[config.mk]
export PLATFORM = ihp-sg13g2
export DESIGN_NAME = sar_conv_ctrl
export DESIGN_NICKNAME = d
export VERILOG_FILES = /design/src/rtl/sar_pkg.sv /design/src/rtl/sar_code_fifo.sv /design/src/rtl/sar_conv_ctrl.sv
export SDC_FILE = /design/constraint.sdc
export NUM_CORES = 1
export LEC_CHECK = 0
export BUFFER_PORTS_ARGS = -buffer_cell sg13g2_buf_2
export CAP_MARGIN = 40
export CORE_MARGIN = 20
export CORE_UTILIZATION = 30
export CTS_BUF_LIST = sg13g2_buf_16
export CTS_CLUSTER_SIZE = 7
export DETAILED_ROUTE_END_ITERATION = 10
export GPL_TIMING_DRIVEN = 0
export PLACE_DENSITY_LB_ADDON = 0.1
export SLEW_MARGIN = 30
export SYNTH_ARGS = -nofsm -noshare
export SYNTH_HDL_FRONTEND = slang
export SYNTH_SLANG_ARGS = --single-unit
[constraint.sdc]
create_clock -name clk -period 2.2 [get_ports clk]
set_input_delay 0.44 -clock clk [delete_from_list [all_inputs] [get_ports clk]]
set_output_delay 0.44 -clock clk [all_outputs]
set_load 0.1 [all_outputs]
[src/rtl/sar_pkg.sv]
// Shared definitions for the SAR conversion controller: FSM encoding, code width
// and parameter defaults.
package sar_pkg;

    localparam int CODE_W             = 8;
    localparam int DEFAULT_FIFO_DEPTH = 4;
    localparam int DEFAULT_TIMEOUT    = 32;

    typedef enum logic [1:0] {
        ST_IDLE     = 2'd0,
        ST_START    = 2'd1,
        ST_WAIT_EOC = 2'd2,
        ST_CAPTURE  = 2'd3
    } sar_state_e;

endpackage

[src/rtl/sar_code_fifo.sv]
// Small synchronous FIFO for captured conversion codes. A push while full is
// accepted only when a pop happens in the same cycle.
module sar_code_fifo
    import sar_pkg::*;
#(
    parameter int DEPTH = DEFAULT_FIFO_DEPTH,
    parameter int W     = CODE_W
) (
    input  logic         clk,
    input  logic         rst,
    input  logic         push,
    input  logic [W-1:0] push_data,
    input  logic         pop,
    output logic [W-1:0] pop_data,
    output logic         full,
    output logic         empty
);

    localparam int AW = (DEPTH > 1) ? $clog2(DEPTH) : 1;
    localparam int CW = $clog2(DEPTH + 1);

    logic [W-1:0]  mem [DEPTH];
    logic [AW-1:0] wr_ptr;
    logic [AW-1:0] rd_ptr;
    logic [CW-1:0] count;
    logic          wr_en;
    logic          rd_en;

    assign full     = (count == CW'(DEPTH));
    assign empty    = (count == '0);
    assign rd_en    = pop & ~empty;
    assign wr_en    = push & (~full | rd_en);
    assign pop_data = mem[rd_ptr];

    // Pointers are AW bits wide and DEPTH is a power of two, so they wrap naturally.
    always_ff @(posedge clk or posedge rst) begin
        if (rst) begin
            wr_ptr <= '0;
            rd_ptr <= '0;
            count  <= '0;
            for (int i = 0; i < DEPTH; i++) begin
                mem[i] <= '0;
            end
        end else begin
            if (wr_en) begin
                mem[wr_ptr] <= push_data;
                wr_ptr      <= wr_ptr + AW'(1);
            end
            if (rd_en) begin
                rd_ptr <= rd_ptr + AW'(1);
            end
            case ({wr_en, rd_en})
                2'b10:   count <= count + CW'(1);
                2'b01:   count <= count - CW'(1);
                default: count <= count;
            endcase
        end
    end

endmodule

[src/rtl/sar_conv_ctrl.sv]
// Periodic SAR conversion sequencer: issues cnvst, waits for eoc with a timeout,
// captures the result and buffers it for a valid/ready consumer.
module sar_conv_ctrl
    import sar_pkg::*;
#(
    parameter int FIFO_DEPTH = DEFAULT_FIFO_DEPTH,
    parameter int TIMEOUT    = DEFAULT_TIMEOUT
) (
    input  logic              clk,
    input  logic              rst,
    input  logic              en,
    input  logic [7:0]        period,
    input  logic              clr,
    output logic              cnvst,
    input  logic              eoc,
    input  logic [CODE_W-1:0] sar,
    output logic [CODE_W-1:0] dout,
    output logic              dout_valid,
    input  logic              dout_ready,
    output logic              busy,
    output logic              ovf,
    output logic              tmo,
    output sar_state_e        dbg_state
);

    // Output handshake: a code transfers in every cycle where dout_valid and
    // dout_ready are both high; dout stays stable while dout_valid=1 and dout_ready=0.

    localparam int TW = $clog2(TIMEOUT + 1);

    sar_state_e        state;
    logic [7:0]        pcnt;
    logic [TW-1:0]     tcnt;
    logic [CODE_W-1:0] code_q;
    logic [7:0]        reload;
    logic              push;
    logic              full;
    logic              empty;
    logic              pop;
    logic              drop;
    logic              tmo_hit;

    assign reload  = (period == 8'd0) ? 8'd0 : period - 8'd1;
    assign push    = (state == ST_CAPTURE);
    assign pop     = dout_ready & ~empty;
    assign drop    = push & full & ~pop;
    assign tmo_hit = (state == ST_WAIT_EOC) && !eoc && (tcnt == TW'(TIMEOUT - 1));

    // Period and timeout counters are loaded on the edge entering START so that
    // cnvst pulses land exactly 'period' cycles apart when conversions are short.
    always_ff @(posedge clk or posedge rst) begin
        if (rst) begin
            state  <= ST_IDLE;
            pcnt   <= '0;
            tcnt   <= '0;
            code_q <= '0;
            cnvst  <= 1'b0;
            busy   <= 1'b0;
            ovf    <= 1'b0;
            tmo    <= 1'b0;
        end else begin
            cnvst <= 1'b0;
            if (pcnt != 8'd0) begin
                pcnt <= pcnt - 8'd1;
            end
            case (state)
                ST_IDLE: begin
                    if (en && pcnt == 8'd0) begin
                        state <= ST_START;
                        cnvst <= 1'b1;
                        busy  <= 1'b1;
                        pcnt  <= reload;
                        tcnt  <= '0;
                    end
                end
                ST_START: begin
                    state <= ST_WAIT_EOC;
                    tcnt  <= tcnt + TW'(1);
                end
                ST_WAIT_EOC: begin
                    if (eoc) begin
                        state  <= ST_CAPTURE;
                        code_q <= sar;
                    end else begin
                        tcnt <= tcnt + TW'(1);
                        if (tmo_hit) begin
                            state <= ST_IDLE;
                            busy  <= 1'b0;
                        end
                    end
                end
                ST_CAPTURE: begin
                    state <= ST_IDLE;
                    busy  <= 1'b0;
                end
                default: begin
                    state <= ST_IDLE;
                    busy  <= 1'b0;
                end
            endcase
            // A set event in the same cycle as clr takes priority.
            if (drop) begin
                ovf <= 1'b1;
            end else if (clr) begin
                ovf <= 1'b0;
            end
            if (tmo_hit) begin
                tmo <= 1'b1;
            end else if (clr) begin
                tmo <= 1'b0;
            end
        end
    end

    sar_code_fifo #(
        .DEPTH (FIFO_DEPTH),
        .W     (CODE_W)
    ) u_fifo (
        .clk       (clk),
        .rst       (rst),
        .push      (push),
        .push_data (code_q),
        .pop       (pop),
        .pop_data  (dout),
        .full      (full),
        .empty     (empty)
    );

    assign dout_valid = ~empty;
    assign dbg_state  = state;

endmodule
# Yosys cells after proc, flatten, opt, wreduce, memory -nomap -nowiden

Index checks and enable logic that the tools add are counted.

Add/subtract/negate cells: 7
$lt $le $gt $ge: 3
Equality and inequality tests: 11
Multiplexer cells: 27
Bitwise gates (word level): 11
Reduce and logical (&&, ||, !) cells: 19

Operators by type and width:

| operator                                                 | count |
|---|---|
| two-way mux 8 bit                                        | 7 |
| bitwise mux 32 bit                                       | 1 |
| case mux 6 bit (3 select lines)                          | 1 |
| binary-select mux 8 bit (select 2 bit)                   | 1 |
| demux 8 bit (select 2 bit)                               | 1 |
| logical NOT 8 bit                                        | 2 |
| subtractor 8 x 1 -> 8 bit, second input constant         | 2 |
| two-way mux 6 bit                                        | 2 |
| two-way mux 1 bit                                        | 8 |
| case mux 2 bit (4 select lines)                          | 1 |
| nonzero test 8 bit                                       | 1 |
| adder 6 x 1 -> 6 bit, second input constant              | 1 |
| equality test 2 bit, second input constant               | 3 |
| equality test 6 x 5 -> 1 bit, second input constant      | 1 |
| greater-or-equal comparator 3 bit, second input constant | 2 |
| two-way mux 2 bit                                        | 3 |
| != test 2 bit, second input constant                     | 3 |
| NOT 2 -> 3 bit                                           | 2 |
| case mux 3 bit (2 select lines)                          | 1 |
| nonzero test 2 bit                                       | 3 |
| nonzero test 3 bit                                       | 2 |
| AND 1 bit                                                | 5 |
| adder 2 x 1 -> 2 bit, second input constant              | 2 |
| equality test 2 x 1 -> 1 bit, second input constant      | 2 |
| other kinds (15)                                         | 21 |

Register bits after elaboration: 67
Output and inout port bits: 15
Word-level logic and storage cells: 93

# Logic depth before layout (Yosys ltp)

Gate-level depths: netlist of the first run.

Word-level depth: 8
Gate-level depth with buffers: 6
Mapped depth without buffers: 4

# Hierarchy

Synthesis of the first run repeated with hierarchy kept, for this count alone.

Cells, all modules: 278
Area total of the unflattened synthesis: 5982.0 µm²

Modules (own cells, without submodules):

| module        | instances | cells an instance | area an instance (µm²) | seq. area each (µm²) |
|---|---|---|---|---|
| sar_code_fifo | 1         | 129               | 3371.1                 | 1910.6 |
| sar_conv_ctrl | 1         | 149               | 2610.8                 | 1371.7 |

# Worst setup path before layout of the first run

Ideal clock, no wire load.

Path type: reg-to-reg
From: register state[1], in the netlist dbg_state[1]
To: register tcnt[0]
Arrival: 1.336 ns
Slack: 0.742 ns
Stages on the path, launching flop included: 6
Path buffers: 1
Clock period less this slack: 1.458 ns
Path through: dfrbpq_1 nand2b_1 o21ai_1 a21o_1 buf_2 mux2_1

Cells in the longest elaborated chain, start to end: 3
Elaborated cells between the ends (all ways): 8
Classes of those cells: 4 x eq/ne; 1 x mux; 3 x reduce/logical

RTL lines:

| element                                                       | RTL line            | text |
|---|---|---|
| start: declaration                                            | sar_conv_ctrl.sv:31 | `sar_state_e state;` |
| start signal: assignment                                      | sar_conv_ctrl.sv:53 | `state <= ST_IDLE;` |
| start signal: assignment                                      | sar_conv_ctrl.sv:69 | `state <= ST_START;` |
| start signal: assignment                                      | sar_conv_ctrl.sv:77 | `state <= ST_WAIT_EOC;` |
| equality test 2 bit, or another cell as far along             | sar_conv_ctrl.sv:66 | `case (state)` |
| != test 2 bit (no line) or nonzero test 3 bit (tied branches) | --                  |  |
| AND reduction 3 bit (no line)                                 | --                  |  |
| end signal: assignment                                        | sar_conv_ctrl.sv:78 | `tcnt <= tcnt + TW'(1);` |
| end signal: assignment                                        | sar_conv_ctrl.sv:85 | `tcnt <= tcnt + TW'(1);` |
| end: declaration                                              | sar_conv_ctrl.sv:33 | `logic [TW-1:0] tcnt;` |

Several ways; a longest one is shown, not always the timed one.
A chain may end at the register's enable or synchronous reset.

# Final worst setup path of the first run

From: register u_fifo.rd_ptr[0]
To: output port dout[1]

Cells in the longest elaborated chain, start to end: 4

RTL lines:

| element                                               | RTL line            | text |
|---|---|---|
| start: declaration                                    | sar_code_fifo.sv:24 | `logic [AW-1:0] rd_ptr;` |
| start signal: assignment                              | sar_code_fifo.sv:50 | `rd_ptr <= rd_ptr + AW'(1);` |
| NOT 2 -> 3 bit (not written as such)                  | sar_code_fifo.sv:33 | `assign pop_data = mem[rd_ptr];` |
| binary-select mux 8 bit (select 2 bit)                | sar_code_fifo.sv:33 |  |
| two-way mux 8 bit (not written as such) (2 in series) | sar_code_fifo.sv:33 |  |
| end: declaration                                      | sar_conv_ctrl.sv:17 | `output logic [CODE_W-1:0] dout,` |

No other way between the ends. The select of a mux whose other input is x is not followed.

==> results of run 1 <==
per-layer routing:
metal	part of all wire, %	track usage [%]
Metal4	0.46	0
Metal3	47	7.831
Metal5	0.14	0
Metal2	53	10.82
layout make-up:
cell class              count  share of cell area (%)
clock buffers              17                   10.89
clock inverters            13                  0.9992
multi-input cells         174                   32.74
plain buffers              12                   1.640
flip-flops and latches     67                   46.35
inverters                  12                  0.9224
repair buffers             54                   6.457
sequential cells by signal, summed over array words and instances (netlist names):
name	cells
code_q	8
u_fifo.rd_ptr	2
dbg_state	2
ovf	1
u_fifo.wr_ptr	2
u_fifo.count	3
tcnt	6
cnvst	1
tmo	1
busy	1
u_fifo.mem	32
pcnt	8
final timing paths:
kind | startpoint | endpoint | slack (ns) | cells past startpoint
worst max-delay path | u_fifo.rd_ptr[0]$_DFFE_PP0P_ | dout[1] | 0.36 | 4
worst min-delay path | ovf$_DFFE_PP0P_ | ovf$_DFFE_PP0P_ | 0.29 | 2
worst max register to register | dbg_state[1]$_DFFE_PP0P_ | tcnt[0]$_DFFE_PP0P_ | 0.82 | 6
worst min register to register | ovf$_DFFE_PP0P_ | ovf$_DFFE_PP0P_ | 0.29 | 2
max in group asynchronous | rst | code_q[6]$_DFFE_PP0P_ | 1.00 | 5
min in group asynchronous | rst | u_fifo.mem[2]$_DFFE_PP0P_ | 0.62 | 3
kinds of logic (layout without fill, tap and decap cells):
kind of cell,after synthesis,in the layout
xor+xnor,10,10
buf+inv,24,108
simple gates,74,74
compound gates,40,40
flops,67,67
mux,50,50
synth_stat cells, types with 4 or more instances:
| master | number |
|---|---|
| nand3_1 | 6 |
| nand4_1 | 4 |
| o21ai_1 | 26 |
| inv_1 | 12 |
| mux2_1 | 42 |
| nor2_1 | 6 |
| nor2b_1 | 7 |
| dfrbpq_1 | 67 |
| nor3_1 | 7 |
| mux4_1 | 8 |
| xnor2_1 | 8 |
| nand2_1 | 13 |
| nand2b_1 | 10 |
| buf_2 | 4 |
| a21oi_1 | 6 |
| buf_1 | 5 |
| a22oi_1 | 4 |
where the power goes:
part / total [uW] / internal [uW] / switching [uW]
registers: 2390 / 2200 / 184
logic: 1360 / 544 / 819
clock network: 1580 / 1130 / 454
metrics by stage:
step                      setup slack [ns]  hold WS, ns  total power, uW  utilization [%]
after floorplan                     0.3812       0.2786             3458                -
after global placement             -0.2479       0.2828             3759            32.47
after detailed placement            0.5630       0.2905             3782            33.17
after CTS                           0.3239       0.2989             5391            37.64
after global routing                0.2566       0.3137             5554            37.64
final                               0.3598       0.2947             5335            37.64
worst reg2reg max path, stage delays in order (launching register included):
cell and delay (ns):
dfrbpq_1 0.18, buf_1 0.17, nand2b_1 0.16, o21ai_1 0.32, a21o_1 0.15, buf_2 0.12
mux2_1 0.17
==> results.md, run 1 <==
* Residual DRC at 0
* Register bit count reported by yosys at 67
* Inst Count DP at 319
* Layout fillers at 1163
* Initial DRC count at 76
* Root Driver: buf_16
* Max-Cap Viols at 0
* Reg area at between 3000 and 4000 um^2
* Nets at 360
* Synth top area share at 56.76%
* Tcrit/Tclk final at between 80% and 90%
* Area contributors post-synth: dfrbpq_1, mux2_1, mux4_1
* Skew-Pair Late Insertion Delay at 0.22 ns
* Max-fanout violation count at 1
* Setup Buffers After CTS at 0
* CTS H-tree depth at 4
* Main combinational cell family by area after synthesis: multiplexers
* Post-Place Cell Area at 6240 um^2
* Mux cell area share after synthesis at 18.45%
* Complex-gate fraction of the synthesized area at 6.681%
* Crit-path cells: buf_1, buf_1, mux4_1, buf_2
* Outcome: complete, but fails checks
* Detail Placement HPWL at between 7 and 8 mm
* Main synth FF type: dfrbpq_1
* Commonest non-fill, non-tap cell in the layout: dfrbpq_1
* Most frequent cells in the layout: dfrbpq_1, mux2_1, buf_2
* Mean post-synth cell area at 21.82 um^2
* Pins over their slew limit at 0
* Std cell rows at 36
* Critical path's slowest cell: buf_1
* CP delay by family, top: buffers and inverters
* Post-CTS Resized at 0
* Metal4 WL at 47 um
* Gr usage total at 4.584%
* Number of antenna diodes at 0
* Via count at 2175
* Max incr delay on CP at 0.33 ns
* Xor and xnor area share after synthesis at 2.510%
* Minimum clock period at 1.840 ns
* Setup crit end kind: primary output
* Least-Margin Pin Slew at 0.4519 ns
* Maximum root-to-sink buffer count at 2
* Final instance area at 7082 um^2
* Core ar. at 18810 um^2
* Crit Path Class: reg -> out
* Syn_nets at 287
* Yosys warning total at 1
* Max Freq at 543.4 MHz
* Max-Slew Margin vs Limit at 81.98%
* CTS Sinks at 67
* TAP cells at 0
* CTS tree: built
* Simple logic cell fraction of the synthesized area at 12.46%
* Maximum fanout along the worst path at 8
* Pin count of the biggest net entering global routing at 17
* Vias per Instance at just over 6
* Ports at 37
* Area leader, netlist: dfrbpq_1
* Mean routed wirelength per cell at 29.16 um
* Worst hold path class: reg -> reg
* Die Ht at 178.8 um
* Cells after Synth at 265
* Antenna Nets Post-Route at 0
* Vias in the first global route at 2390
* Area of the multi-input gates at 2319 um^2
* Power Density at 753.3 nW/um^2
* Leak at 0.7812 uW
* Gp weighted congestion at 0.5076
* Gr ovfl total at 0
* First-pass GRT wire length at between 15 and 20 mm
* CP dominant cell by count: buf_1
* Port bufs at 36
* Area Growth Syn to Fin at 22.47%
* Hold Buf Count CTS at 0
* TritonRoute pass-1 iters at 4
* CTS buffer count at 17
* Share of cells above drive strength 1 at 18.62%
* Initial core utilization at a little under a third
* Initial antenna violation count at 0
* Final cell count without fillers at 349
* Final hold violation count at 0
* CP Buf/Inv Count at 3
* Mapped Area at 5782 um^2
* Seq/Total Area, Yosys at 56.76%
* Wirelength, routed at 10.18 mm
* Die span in x at 178.8 um
* Unique masters post-synth at 33
* Setup crit start kind: register
* DR WL Metal3 at ~4.7 mm
* Crit path required time at 1.76 ns
* Metal2 Wirelength at between 5 and 6 mm
* Die Footprint at about 32000 um^2
* Total negative setup slack at 0 ns
* Unrepaired setup endpoints after global routing: no
* Final setup violation count at 0
* CP arrival at 1.40 ns
* VDD IR max at 0.003545 V
* Clock Pin Slew Worst Setup and Hold Paths at roughly 0.020 ns
* Clk_skew at between 0.01 and 0.015 ns
* Failing checks: fanout limit
Power figures use the tool's default switching activity.
==> inputs of run 2 (changes only) <==
--- a/config.mk
+++ b/config.mk
@@ -5,6 +5,7 @@
 export SDC_FILE = /design/constraint.sdc
 export NUM_CORES = 1
 export LEC_CHECK = 0
+export ABC_AREA = 1
 export BUFFER_PORTS_ARGS = -buffer_cell sg13g2_buf_2
 export CAP_MARGIN = 40
 export CORE_MARGIN = 20
==> constraint.sdc (replaced) <==
create_clock -name clk -period 1.8 [get_ports clk]
set_input_delay 0.36 -clock clk [delete_from_list [all_inputs] [get_ports clk]]
set_output_delay 0.36 -clock clk [all_outputs]
set_load 0.1 [all_outputs]
==> results.md, run 2 <==
* Xor and xnor area share after synthesis at 3.589% (+1.1 points)
* Critical path origin: u_fifo.rd_ptr[0]$_DFFE_PP0P_
* Total negative setup slack at 0 ns (unchanged)
* Synth top area share at 57.97% (+1.2 points)
* Vias per Instance at 5.704 (-8.5%)
* Ports at 37 (unchanged)
* Complex-gate fraction of the synthesized area at 14.35% (+7.7 points)
* Fin Hold WS at 0.2778 ns (-0.01693 ns)
* Clk_skew at 0.006980 ns (-0.007666 ns)
* Max-Slew Margin vs Limit at 86.39% (+4.4 points)
* Maximum fanout along the worst path at 8 (unchanged)
* Max-Cap Viols at 0 (unchanged)
* Pins over their slew limit at 0 (unchanged)
* Pint at 4731 uW (+22%)
* CTS Sinks at 67 (unchanged)
* Critical path's slowest cell: buf_2
* Minimum clock period at 1.665 ns
* Die Ht at 177.4 um (-0.81%)
* Top flop regs: u_fifo.mem (32), code_q (8), pcnt (8)
* Tcrit/Tclk final at between 90 and 100%
* Crit Path Class: reg -> out
* Comb pwr share at 29.1% (+3.6 points)
* Share of cells above drive strength 1 at 15.26% (-3.4 points)
* CP arrival at 1.31 ns (-0.09 ns)
* HP Start: u_fifo.wr_ptr[0]$_DFFE_PP0P_
* Via count at 2504 (+15%)
* Port bufs at 36 (unchanged)
* Power Density at 964.7 nW/um^2 (+28%)
* Register bit count reported by yosys at 67 (unchanged)
* Setup crit start kind: register
* Final total power at 6820 uW (+28%)
* Unique masters post-synth at 21 (-36%)
* Crit-path cells: buf_1, buf_2, buf_1, buf_2, a21oi_1, a22oi_1, buf_8
* Die span in x at 177.4 um (-0.81%)
* TritonRoute pass-1 iters at 4 (unchanged)
* Antenna Nets Post-Route at 0 (unchanged)
* Syn_nets at 373 (+30%)
* Gr ovfl total at 0 (unchanged)
* Initial antenna violation count at 0 (unchanged)
* Least-Margin Pin Slew at 0.3413 ns (-0.1106 ns)
* Wirelength, routed at 11.07 mm (+8.8%)
* Main combinational cell family by area after synthesis: simple AND/OR/NAND/NOR gates
* Core ar. at 18100 um^2 (-3.8%)
* Main synth FF type: dfrbpq_1
* Final setup violation count at 0 (unchanged)
* Yosys warning total at 1 (unchanged)
* Mean routed wirelength per cell at 25.22 um (-14%)
* Skew-Pair Late Insertion Delay at 0.21 ns (about the same)
* Metal4 usage at 0% (unchanged)
* Std cell rows at 35 (-2.8%)
* CTS H-tree depth at 4 (unchanged)
* Crit path required time at 1.44 ns (-0.32 ns)
* Synth cell count leaders: nand2_1, dfrbpq_1, o21ai_1
* Pin count of the biggest net entering global routing at 17 (unchanged)
* Root Driver: buf_16
* Area of the multi-input gates at 2114 um^2 (-8.8%)
* Failing checks: fanout limit
* VDD IR max at 0.02045 V (+480%)
* Setup Buffers After CTS at 0 (unchanged)
* Layout fillers at 1168 (+0.43%)
* Area contributors post-synth: dfrbpq_1, nand2_1, o21ai_1
* Initial core utilization at 31.29% (+0.55 points)
* Outcome: complete, but fails checks
* Max incr delay on CP at 0.17 ns (-0.16 ns)
* Metal3 Use GR at 8.399% (+0.57 points)
* Unrepaired setup endpoints after global routing: no
* Mux cell area share after synthesis at 0% (-18 points)
* Final hold violation count at 0 (unchanged)
* Worst hold path class: reg -> reg
* Max-fanout violation count at 1 (unchanged)
* Reg area at 3282 um^2 (unchanged)
* CTS tree: built
* Clock Pin Slew Worst Setup and Hold Paths at 0.02 ns (about the same)
* Setup crit end kind: primary output
* Commonest non-fill, non-tap cell in the layout: nand2_1
* Area Growth Syn to Fin at 24.83%
* Simple logic cell fraction of the synthesized area at 19.39% (+6.9 points)
* Gp weighted congestion at 0.5046 (-0.59%)
* Detail Placement HPWL at 8.645 mm (+22%)
* DR WL Metal3 at 5.080 mm (+7.0%)
* Vias in the first global route at 2707 (+13%)
* Flop pwr share at 42.6% (-2.2 points)
* Nets at 450 (+25%)
* Most numerous cell in the Yosys netlist: nand2_1
* Metal4 WL at 133 um (+180%)
* Switching power share of the total at 30.62% (+3.3 points)
* Initial DRC count at 72 (-5.3%)
* Reg with most FFs: u_fifo.mem
* Switch Pwr at 2088 uW (+43%)
* Mapped Area at 5663 um^2 (-2.1%)
* Residual DRC at 0 (unchanged)
* Maximum root-to-sink buffer count at 2 (unchanged)
* Clock power share at 28.2% (-1.5 points)
* Max FFs per register at 32 (unchanged)
* Metal2 Wirelength at 5.857 mm (+9.1%)
* Cells after Synth at 351 (+32%)
* Mean post-synth cell area at 16.13 um^2 (-26%)
* RR Startpoint: dbg_state[0]$_DFFE_PP0P_
* Die Footprint at 31470 um^2 (-1.6%)
* CTS buffer count at 17 (unchanged)
* Max Freq at 600.5 MHz
* Area leader, netlist: dfrbpq_1
* Number of antenna diodes at 0 (unchanged)
* Gr usage total at 5.138% (+0.55 points)
* Leak at 0.7302 uW (-6.5%)
* Metal2 Usage GRT at 12.63% (+1.8 points)
* First-pass GRT wire length at 17.42 mm (+11%)
* Seq/Total Area, Yosys at 57.97% (+1.2 points)
* Most frequent cells in the layout: nand2_1, dfrbpq_1, o21ai_1
* Busiest grt layer: Metal2
* TAP cells at 0 (unchanged)
run 2: per-stage QoR:
| step | util [%] | std cells | instance area, um^2 | setup slack [ns] |
|---|---|---|---|---|
| final | 39.06 | 439 | 7069 | 0.1346 |
| after detailed placement | 33.97 | 409 | 6149 | 0.08408 |
| after global routing | 39.06 | 439 | 7069 | 0.007785 |
| after global placement | 33.09 | 387 | 5989 | -0.5471 |
| after CTS | 39.04 | 439 | 7065 | 0.02886 |
| after floorplan | - | 351 | 5663 | 0.06116 |
run 2: path summary, 6_finish.rpt:
kind	depth (start not counted)	to	slack, ns
worst max-delay path	7	dout[5]	0.13
worst min-delay path	1	u_fifo.wr_ptr[0]$_DFFE_PP0P_	0.28
worst max register to register	8	u_fifo.mem[3]$_DFFE_PP0P_	0.21
worst min register to register	1	u_fifo.wr_ptr[0]$_DFFE_PP0P_	0.28
max in group asynchronous	5	u_fifo.mem[22]$_DFFE_PP0P_	0.67
min in group asynchronous	3	u_fifo.mem[15]$_DFFE_PP0P_	0.51
run 2: cell type report:
class	instances	share of cell area (%)
buffer	11	1.232
clock inverter	13	1.001
inverter	33	2.567
sequential	67	46.43
clock buffer	17	10.91
timing repair buffer	58	7.957
multi-input combinational	240	29.90
run 2: worst max-delay path: cells and delay by family, from the launching register on:
kind | cells | cell delay [ns]
flip-flops | 1 | 0.16
buffers and inverters | 5 | 0.69
AO/OA/AOI/OAI | 2 | 0.24
run 2: layer usage:
| metal | share of wire (%) | vias up |
|---|---|---|
| Metal1 | - | 1374 |
| Metal2 | 53 | 1110 |
| Metal3 | 46 | 20 |
| Metal4 | 1.2 | 0 |
| Metal5 | 0 | - |
run 2: repair_timing:
| action | CTS | global route |
|---|---|---|
| endpoints found under the setup margin | 6 | 7 |
| resized for setup | 13 | 2 |
| hold buffers | 0 | 0 |
run 2: cells by family (layout without fill, tap and decap cells):
| kind of cell | count (synthesis) | after routing |
|---|---|---|
| DFF | 67 | 67 |
| xor gates and xnor gates | 14 | 14 |
| AOI/OAI and AO/OA | 88 | 88 |
| buffers and inverters | 44 | 132 |
| and+or+nand+nor | 138 | 138 |
run 2: power by group through the flow:
stage	Sequential (uW)	Clock, uW	Combinational [uW]
final	2910	1930	1990
after global routing	2950	2020	2170
after CTS	2910	1960	2000
after detailed placement	2920	0	1850
after global placement	2920	0	1790
after floorplan	2950	0	1330
